<file path="src/rtl/zphoton_gate_counter.sv">
// Gate-window photon counter: accumulates quench strobes over back-to-back gates
// of gate_len cycles and hands each total to the readout through a valid/ready register.
module zphoton_gate_counter #(
   parameter int CNT_W  = 32,
   parameter int GATE_W = 32
) (
   input  logic              clk,
   input  logic              rst_n,
   input  logic              en,
   input  logic              quench,
   input  logic [GATE_W-1:0] gate_len,
   output logic [CNT_W-1:0]  count_out,
   output logic              count_valid,
   input  logic              count_ready,
   output logic              overflow,
   output logic              lost_gate,
   output logic              busy
);

   typedef enum logic {IDLE = 1'b0, COUNT = 1'b1} state_t;

   state_t            state_q, state_d;
   logic [GATE_W-1:0] gate_rem_q, gate_rem_d;
   logic [CNT_W-1:0]  acc_q, acc_d, acc_inc;
   logic              acc_ovf_q, acc_ovf_d, ovf_inc;
   logic [CNT_W-1:0]  count_out_q, count_out_d;
   logic              count_valid_q, count_valid_d;
   logic              overflow_q, overflow_d;
   logic              lost_gate_q, lost_gate_d;
   logic              start_ok, last;

   always_comb begin
      start_ok = en && (gate_len != '0);
      last     = (state_q == COUNT) && (gate_rem_q == '0);

      // Saturating increment; acc_inc/ovf_inc include this cycle's strobe.
      acc_inc = acc_q;
      ovf_inc = acc_ovf_q;
      if (quench) begin
         if (&acc_q) ovf_inc = 1'b1;
         else        acc_inc = acc_q + CNT_W'(1);
      end

      state_d    = state_q;
      gate_rem_d = gate_rem_q;
      acc_d      = acc_q;
      acc_ovf_d  = acc_ovf_q;

      case (state_q)
         IDLE: begin
            if (start_ok) begin
               state_d    = COUNT;
               gate_rem_d = gate_len - GATE_W'(1);
               acc_d      = '0;
               acc_ovf_d  = 1'b0;
            end
         end
         COUNT: begin
            if (last) begin
               acc_d      = '0;
               acc_ovf_d  = 1'b0;
               gate_rem_d = start_ok ? gate_len - GATE_W'(1) : '0;
               if (!start_ok) state_d = IDLE;
            end else if (!en) begin
               state_d    = IDLE;
               gate_rem_d = '0;
               acc_d      = '0;
               acc_ovf_d  = 1'b0;
            end else begin
               gate_rem_d = gate_rem_q - GATE_W'(1);
               acc_d      = acc_inc;
               acc_ovf_d  = ovf_inc;
            end
         end
         default: state_d = IDLE;
      endcase

      count_out_d   = count_out_q;
      count_valid_d = count_valid_q;
      overflow_d    = overflow_q;
      lost_gate_d   = lost_gate_q;
      // A commit wins over an accept in the same cycle; overwriting an unread result is sticky-flagged.
      if (last) begin
         count_out_d   = acc_inc;
         overflow_d    = ovf_inc;
         count_valid_d = 1'b1;
         if (count_valid_q && !count_ready) lost_gate_d = 1'b1;
      end else if (count_valid_q && count_ready) begin
         count_valid_d = 1'b0;
      end
   end

   always_ff @(posedge clk) begin
      if (!rst_n) begin
         state_q       <= IDLE;
         gate_rem_q    <= '0;
         acc_q         <= '0;
         acc_ovf_q     <= 1'b0;
         count_out_q   <= '0;
         count_valid_q <= 1'b0;
         overflow_q    <= 1'b0;
         lost_gate_q   <= 1'b0;
      end else begin
         state_q       <= state_d;
         gate_rem_q    <= gate_rem_d;
         acc_q         <= acc_d;
         acc_ovf_q     <= acc_ovf_d;
         count_out_q   <= count_out_d;
         count_valid_q <= count_valid_d;
         overflow_q    <= overflow_d;
         lost_gate_q   <= lost_gate_d;
      end
   end

   assign count_out   = count_out_q;
   assign count_valid = count_valid_q;
   assign overflow    = overflow_q;
   assign lost_gate   = lost_gate_q;
   assign busy        = (state_q == COUNT);

endmodule

</file>
<file path="config.mk">
export PLATFORM = asap7
export DESIGN_NAME = zphoton_gate_counter
export DESIGN_NICKNAME = d
export VERILOG_FILES = /design/src/rtl/zphoton_gate_counter.sv
export SDC_FILE = /design/constraint.sdc
export NUM_CORES = 1
export LEC_CHECK = 0
export BUFFER_PORTS_ARGS = -buffer_cell BUFx2_ASAP7_75t_R
export CORE_MARGIN = 1
export CORE_UTILIZATION = 38
export CORNER = TC
export CTS_CLUSTER_DIAMETER = 30
export DETAILED_ROUTE_END_ITERATION = 7
export PLACE_DENSITY_LB_ADDON = 0.05
export SYNTH_ARGS = -nofsm -noshare
export SYNTH_HDL_FRONTEND = slang
export SYNTH_SLANG_ARGS = --single-unit
export TNS_END_PERCENT = 30
</file>
<file path="constraint.sdc">
# times in ps, capacitances in fF
create_clock -name clk -period 380 [get_ports clk]
set_clock_uncertainty 10 [all_clocks]
set_input_delay 38 -clock clk [delete_from_list [all_inputs] [get_ports clk]]
set_output_delay 38 -clock clk [all_outputs]
set_load 2 [all_outputs]
</file>
==> metrics.txt, run 1 <==
top cells by count, synth=DFFHQNx1, INVx1, OA21x2; post-layout min period=371 ps; Setup Crit Path Kind=reg -> reg; simple logic cell fraction of the synthesized area=0.248; unrepaired setup endpoints after global routing=no; GP Congestion=0.586; crit path cell chain=OR4x1, OR5x1, OR5x1, OR4x1, XOR2x2, OA211x2; Max clock buf depth=2; Post-route DRC=0; Routed M3 length=1170 um; CTS H-tree lvls=3; fraction of registers with async set/reset=0; vias=7656; slew margin rel.=0.699; critical path launch point type=flop; first-pass GRT wire length=3600 um; CP top delay family=simple AND/OR/NAND/NOR gates; CP required=425 ps; crit end category=flop; Adder-Cell Fraction of Synth Area=0; FP Rows=57; wl on M2=931 um; Final Max Slew Viols=0; post-synthesis compound-gate area fraction=0.280; Final Hold Viols=0; crit-path max FO=5; status=complete, no violations; wire per inst=2.38 um; Root Buffer=BUFx4; CTS Buf Count=9; count leader, synth=DFFHQNx1; Nets=892; CP arrival=416 ps; Initial Util=0.390; Post-Place Cells=955; Final setup viols=0; max incr delay on CP=63 ps; Ports=73; Syn Area/Cell=0.123 um^2; HP Start=count_ready; pwr/cell area=6650 nW/um^2; Worst-Skew Late Latency=69 ps; worst min path class=in -> reg; Cells after Synth=762; Reg-to-Reg Start=acc_q[3]$_SDFFE_PN0P_; crit path buf inv count=0; M4 routed WL=155 um; PortBufs=72; Max Freq=2.70 GHz; Ant. Diodes=0; Core ar.=241 um^2; 1st-iter DRT viols=241; period utilization=0.975; XOR/XNOR Fraction of Synth Area=0.0836; Max Cap Viol=0; syn_nets=799; worst-margin pin slew=96.2 ps; clock sink total=101; synth top area cells=DFFHQNx1, OA21x2, XNOR2x2; DP Wirelength=1690 um; Yosys top cell area share=0.313; Die Span X=17.7 um; largest net degree at the start of global routing=52; CTS tree=built; Netlist Area Pre-Place=94.0 um^2; Layout area overhead=13.9%; final instance count without filler cells=974; Static Leak=105 nW; flops & latches, synth=101; Top FF cell, synth=DFFHQNx1; area leader, netlist=DFFHQNx1; Yosys cell types=30; clock slew at reported path FFs=33 ps; Via density=7.86; total congestion overflow=0; vias in the first global route=7114; WL final=2320 um; Final ANT Viol Nets=0; register area share after synthesis=0.313; die area=314 um^2; GRT Overall Usage=0.0877; CP max-delay cell=DFFHQNx1; Die Height=17.7 um; Util after Layout=0.444; # fillers=1281; layout cell share with drive strength beyond 1=0.400; Ys Warns=1; CP Launch Point=acc_q[3]$_SDFFE_PN0P_; drt pass-1 iters=4; Max rail drop VDD=0.00241 V; largest family of logic cells by synthesized area=compound AO/OA/AOI/OAI gates
==> placed cells by master (no fill, tap or decap), types with 3 or more instances in the layout <==
cell and count:
AND2x2 34, AND3x1 21, AND4x1 25, AND5x1 10, AO21x1 35, AO221x1 5, AO222x2 5, AO32x1 39
AOI21x1 16, BUFx2 75, BUFx3 47, BUFx4 9, BUFx6f 7, DFFHQNx1 101, INVx1 82, NAND2x1 27
NOR2x1 24, OA211x2 20, OA21x2 71, OA31x2 3, OAI21x1 31, OAI22x1 7, OR2x2 14, OR3x1 53
OR4x1 25, OR5x1 12, XNOR2x2 40, XOR2x2 9
==> path summary, 6_finish.rpt <==
check | to | slack (ps) | cells past startpoint
max | acc_q[29]$_SDFFE_PN0P_ | 9 | 6
min reg2reg | count_out[28]$_SDFFE_PN0P_ | 53 | 2
min | count_valid$_SDFFE_PN0P_ | 4 | 4
max reg2reg | acc_q[29]$_SDFFE_PN0P_ | 9 | 6
==> kinds of logic (layout without fill, tap and decap cells) <==
| family | count (synthesis) | in the layout |
|---|---|---|
| xor+xnor | 49 | 49 |
| flops | 101 | 101 |
| buf+inv | 129 | 227 |
| simple gates | 249 | 249 |
| compound gates | 234 | 234 |
==> state kept, by name (all words and copies together), names as in the netlist <==
name	cells
acc_q	32
count_out	32
gate_rem_q	32
acc_ovf_q	1
busy	1
count_valid	1
lost_gate	1
overflow	1
==> worst min-delay path: stages <==
cell and delay [ps]:
BUFx2 13, BUFx2 16, NOR2x1 9, OA21x2 23
==> routing by layer <==
| layer | up-vias | track usage | part of all wire |
|---|---|---|---|
| M5 | 0 | 0.0235 | 0.027 |
| M1 | 2958 | - | - |
| M2 | 4219 | 0.198 | 0.40 |
| M4 | 67 | 0.0159 | 0.067 |
| M3 | 412 | 0.186 | 0.50 |
| M6 | 0 | 0 | 0 |
| M7 | - | 0 | 0 |
==> final cells by class <==
type                    count  area (um^2)  share of cell area
clock buffers              13         2.03              0.0189
flip-flops and latches    101         29.5               0.275
repair buffers            129         10.6              0.0990
multi-input cells         532         57.5               0.537
well taps                 114         3.32              0.0310
inverters                  82         3.59              0.0335
clock inverters             3        0.554             0.00517
==> per-stage QoR <==
step                hold WS, ps  cell area, um^2  setup TNS, ps  power (mW)  setup WS (ps)
finish                     3.81              107              0       0.712           9.32
global route               1.11              107              0       0.730           3.85
CTS                      0.0752              107              0       0.715          0.249
detailed placement         53.6              104              0       0.497           4.46
global placement           54.2              104              0       0.496           14.0
floorplan                  46.3             94.0          -2.19       0.462          -2.19
==> repair_timing <==
action / 4_1_cts / 5_1_grt
setup buffers: 0 / 0
setup endpoints to repair: 0 / 31
endpoints found under the hold margin: 4 / 0
gates resized for setup: 0 / 2
hold buffers: 3 / 0
==> report_power, final <==
group | switching (mW) | total (mW) | internal (mW) | leakage (nW)
Combinational | 0.0792 | 0.152 | 0.0731 | 79.3
Clock | 0.117 | 0.227 | 0.111 | 3.21
Sequential | 0.00909 | 0.333 | 0.323 | 22.3
No activity file was read; power rests on OpenSTA's default activity.
==> inputs of run 2 (changes only) <==
ABC_AREA = 0   (was not set)
PLACE_DENSITY = 0.71   (was not set)
PLACE_DENSITY_LB_ADDON = not set   (was 0.05)
==> run 2 against run 1 <==
- largest power group unchanged
- maximum frequency up 1.1%
- sequential cell count stayed put
- hold slack better by 0.75 ps
- critical path type unchanged
- die area did not move
- clock power fell by 8.8%
==> metrics.txt, run 2 (synthesized netlist as in run 1, its figures left out) <==
Worst-Skew Late Latency=71 ps; R2R depth=6; first-pass GRT wire length=3370 um; Via density=7.68; Post-route DRC=0; most common cell after layout, fill and taps aside=DFFHQNx1; crit end category=flop; GP Congestion=0.582; Die Span X=17.7 um; Ports=73; Routed M3 length=1080 um; Final Max Slew Viols=0; r2r endpoint=count_out[29]$_SDFFE_PN0P_; FP Rows=57; Max clock buf depth=2; HP Start=en; CP top delay family=simple AND/OR/NAND/NOR gates; final instance count without filler cells=985; leading cell types in the layout, fill and taps excluded=DFFHQNx1, INVx1, BUFx2; Max rail drop VDD=0.00325 V; DP Area=105 um^2; switch share=0.308; Final setup viols=0; worst-margin pin slew=183 ps; crit-path max FO=8; reg-to-reg slack, setup=13 ps; total congestion overflow=0; Final Cell Area=108 um^2; CTS Buf Count=9; M4 routed WL=199 um; Max Cap Viol=0; wl on M2=786 um; max incr delay on CP=72 ps; largest net degree at the start of global routing=102; post-layout min period=367 ps; 1st-iter DRT viols=150; wire per inst=2.15 um; Final Hold Viols=0; slew margin rel.=0.429; CP dominant cell by count=OR5x1; CTS H-tree lvls=3; combinational fraction of design power=0.227; DP Wirelength=1560 um; status=complete, no violations; Core ar.=241 um^2; period utilization=0.964; Net Switching=214 uW; Setup Crit Path Kind=reg -> reg; layout cell share with drive strength beyond 1=0.406; # fillers=1204; Root Buffer=BUFx4; clock sink total=101; Hold EP=gate_rem_q[31]$_SDFFE_PN0P_; CP max-delay cell=DFFHQNx1; die area=314 um^2; Layout area overhead=14.8%; CP Launch Point=acc_q[14]$_SDFFE_PN0P_; CP required=429 ps; Nets=903; Max Freq=2.73 GHz; clock share of power=0.298; Post-Place Cells=965; drt pass-1 iters=4; Die Height=17.7 um; CTS tree=built; critical path launch point type=flop; Initial Util=0.390; unrepaired setup endpoints after global routing=no; cell-internal power=481 uW; Worst Hold Depth=3; vias=7567; Reg-to-Reg Start=acc_q[14]$_SDFFE_PN0P_; Static Leak=106 nW; Sequential Power Share=0.475; clock slew at reported path FFs=36 ps; PortBufs=72; Final ANT Viol Nets=0; Ant. Diodes=0; WL final=2110 um; vias in the first global route=6932; total chip power=695 uW; crit path buf inv count=1; crit path cell chain=OR4x1, OR5x1, OR5x1, BUFx3, NAND2x1, OA21x2; CP arrival=415 ps; pwr/cell area=6440 nW/um^2; worst min path class=in -> reg; GRT Overall Usage=0.0805
run 2: worst max-delay path by stage:
stage	to	slack [ps]	cells past startpoint
6_report	count_out[29]$_SDFFE_PN0P_	13	6
5_1_grt	count_out[29]$_SDFFE_PN0P_	4	6
4_1_cts	acc_q[9]$_SDFFE_PN0P_	4	6
3_5_place_dp	acc_q[26]$_SDFFE_PN0P_	10	6
3_3_place_gp	acc_q[20]$_SDFFE_PN0P_	14	6
2_1_floorplan	acc_q[29]$_SDFFE_PN0P_	-2	6
run 2: power groups by stage:
stage                     logic [mW]  registers (mW)  clock network, mW
after CTS                      0.156           0.330              0.208
after floorplan                0.116           0.347                  0
final                          0.158           0.330              0.207
after global routing           0.164           0.330              0.218
after detailed placement       0.155           0.344                  0
after global placement         0.155           0.344                  0
run 2: per-layer routing:
metal / up-vias / share of wire / GRT usage
M1: 2980 / - / -
M2: 4093 / 0.37 / 0.177
M3: 435 / 0.51 / 0.172
M4: 59 / 0.094 / 0.0220
M5: 0 / 0.024 / 0.0182
M6: 0 / 0 / 0
M7: - / 0 / 0
run 2: what timing repair did:
item                       CTS  global route
setup endpoints to repair    0            24
setup buffers                0             0
hold buffers                 4             0
gates resized for setup      0             1
hold endpoints to repair     4             0
run 2: final cells by class:
class / instances / area, um^2 / area share
clock buffer: 10 / 1.36 / 0.0126
clock inverter: 6 / 1.08 / 0.00999
inverter: 82 / 3.59 / 0.0332
multi-input combinational: 532 / 57.5 / 0.533
sequential: 101 / 29.5 / 0.273
tap: 114 / 3.32 / 0.0308
timing repair buffer: 140 / 11.7 / 0.108
run 2: worst register-to-register path: stages (launching register included):
cell and delay (ps):
DFFHQNx1 72, OR4x1 50, OR5x1 60, OR5x1 58
BUFx3 35, NAND2x1 37, OA21x2 33
run 2: per-stage QoR:
step	setup TNS, ps	hold WS (ps)	utilization	worst slack, ps
floorplan	-2.19	46.3	-	-2.19
detailed placement	0	53.6	0.437	9.60
global placement	0	53.0	0.437	14.0
CTS	0	2.60	0.448	3.54
finish	0	4.56	0.448	13.5
global route	0	1.62	0.448	3.66
==> inputs of run 3 (changes only) <==
BUFFER_PORTS_ARGS = -buffer_cell BUFx3_ASAP7_75t_R   (was -buffer_cell BUFx2_ASAP7_75t_R)
RECOVER_POWER = 50   (was not set)
SKIP_CTS_REPAIR_TIMING = 1   (was not set)
==> run 3 against run 2 <==
- global-route usage is essentially flat
- combinational power is 3% lower
- non-clock buffer count shrank 8
- final area is 0.20% higher
- maximum frequency up 0.18%
- via count about the same
- hold slack lost 0.76 ps
==> metrics.txt, run 3 (synthesized netlist as in run 1, its figures left out) <==
status=complete, no violations; worst-margin pin slew=110 ps; total congestion overflow=0; drt pass-1 iters=4; max incr delay on CP=62 ps; Fin Setup TNS=0 ps; Via density=7.74; unrepaired setup endpoints after global routing=no; Die Height=17.7 um; reg-to-reg slack, setup=14 ps; worst min path class=in -> reg; Final Max Slew Viols=0; post-layout min period=366 ps; Final setup viols=0; Root Buffer=BUFx4; Max rail drop VDD=0.00280 V; Post-Place Cells=954; DP Wirelength=1550 um; CTS tree=built; die area=314 um^2; HP Start=gate_len[0]; vias in the first global route=6925; 1st-iter DRT viols=135; WL final=2130 um; vias=7561; Setup Crit Path Kind=reg -> reg; R2R depth=6; Max Freq=2.73 GHz; CP required=428 ps; Final Hold Viols=0; Core ar.=241 um^2; largest net degree at the start of global routing=68; CP max-delay cell=OR5x1; crit end category=flop; final instance count without filler cells=977; Worst Hold Depth=4; Reg-to-Reg Start=acc_q[10]$_SDFFE_PN0P_; most common cell after layout, fill and taps aside=DFFHQNx1; Max clock buf depth=2; wire per inst=2.18 um; clock slew at reported path FFs=35 ps; Max Cap Viol=0; Static Leak=106 nW; GRT Overall Usage=0.0805; PortBufs=72; Nets=895; slew margin rel.=0.656; r2r endpoint=acc_q[29]$_SDFFE_PN0P_; M4 Use GR=0.0213; Ports=73; GP Congestion=0.591; crit-path max FO=4; Worst-Skew Late Latency=71 ps; period utilization=0.963; GR Util M3=0.168; FP Rows=57; gr busiest metal=M2; CP arrival=413 ps; Ant. Diodes=0; Final ANT Viol Nets=0; CP dominant cell by count=OR5x1; CTS Buf Count=9; layout cell share with drive strength beyond 1=0.401; total chip power=704 uW; leading cell types in the layout, fill and taps excluded=DFFHQNx1, INVx1, BUFx3; Post-route DRC=0; Layout area overhead=15.1%; crit path cell chain=OR5x1, OR5x1, OR5x1, OR4x1, XOR2x2, OA211x2; Hold EP=gate_rem_q[0]$_SDFFE_PN0P_; # fillers=1286; pwr/cell area=6510 nW/um^2; CTS H-tree lvls=3; M2 Usage GRT=0.178; first-pass GRT wire length=3360 um; Die Span X=17.7 um; Initial Util=0.390; critical path launch point type=flop; clock sink total=101
==> run 3: cell count changes in the layout (fill, tap and decap cells not counted), sizes merged <==
cell	change
CKINVDC	+2
INV	-3
BUF	-7
==> run 3: metrics by stage <==
step	hold slack [ps]	worst slack, ps	utilization	instance area, um^2
after CTS	-18.7	6.99	0.449	108
after global routing	0.881	4.42	0.449	108
after floorplan	46.3	-2.19	-	94.0
final	3.80	14.1	0.449	108
after global placement	53.8	14.1	0.437	105
after detailed placement	54.3	12.1	0.437	105
==> run 3: final cells by class <==
| type | count | area [um^2] | area share |
|---|---|---|---|
| sequential | 101 | 29.5 | 0.272 |
| tap | 114 | 3.32 | 0.0307 |
| clock buffer | 11 | 1.56 | 0.0144 |
| multi-input combinational | 532 | 57.5 | 0.531 |
| inverter | 82 | 3.59 | 0.0332 |
| clock inverter | 5 | 1.43 | 0.0132 |
| timing repair buffer | 132 | 11.3 | 0.105 |
==> run 3: worst max path at each step <==
stage | from | to | slack [ps]
after floorplan | acc_q[0]$_SDFFE_PN0P_ | acc_q[29]$_SDFFE_PN0P_ | -2
after global placement | gate_rem_q[2]$_SDFFE_PN0P_ | acc_q[20]$_SDFFE_PN0P_ | 14
after detailed placement | gate_rem_q[2]$_SDFFE_PN0P_ | acc_q[30]$_SDFFE_PN0P_ | 12
after CTS | gate_rem_q[2]$_SDFFE_PN0P_ | acc_q[30]$_SDFFE_PN0P_ | 7
after global routing | acc_q[14]$_SDFFE_PN0P_ | count_out[27]$_SDFFE_PN0P_ | 4
final | acc_q[10]$_SDFFE_PN0P_ | acc_q[29]$_SDFFE_PN0P_ | 14
==> run 3: power breakdown <==
group          switching [mW]  internal (mW)
registers             0.00889          0.323
clock network           0.127         0.0912
logic                  0.0779         0.0757
total                   0.214          0.490
==> run 3: critical path: cells and delay by family (launching register included) <==
kind,cells,cell delay (ps)
simple gates,4,220
flops,1,60
compound gates,1,25
xor+xnor,1,35
==> run 3: routing by layer <==
layer | part of all wire | vias to the layer above | wire [um]
M7 | 0 | - | 0
M6 | 0 | 0 | 0
M5 | 0.032 | 0 | 69
M4 | 0.088 | 63 | 188
M3 | 0.50 | 412 | 1070
M2 | 0.38 | 4122 | 800
M1 | - | 2964 | -
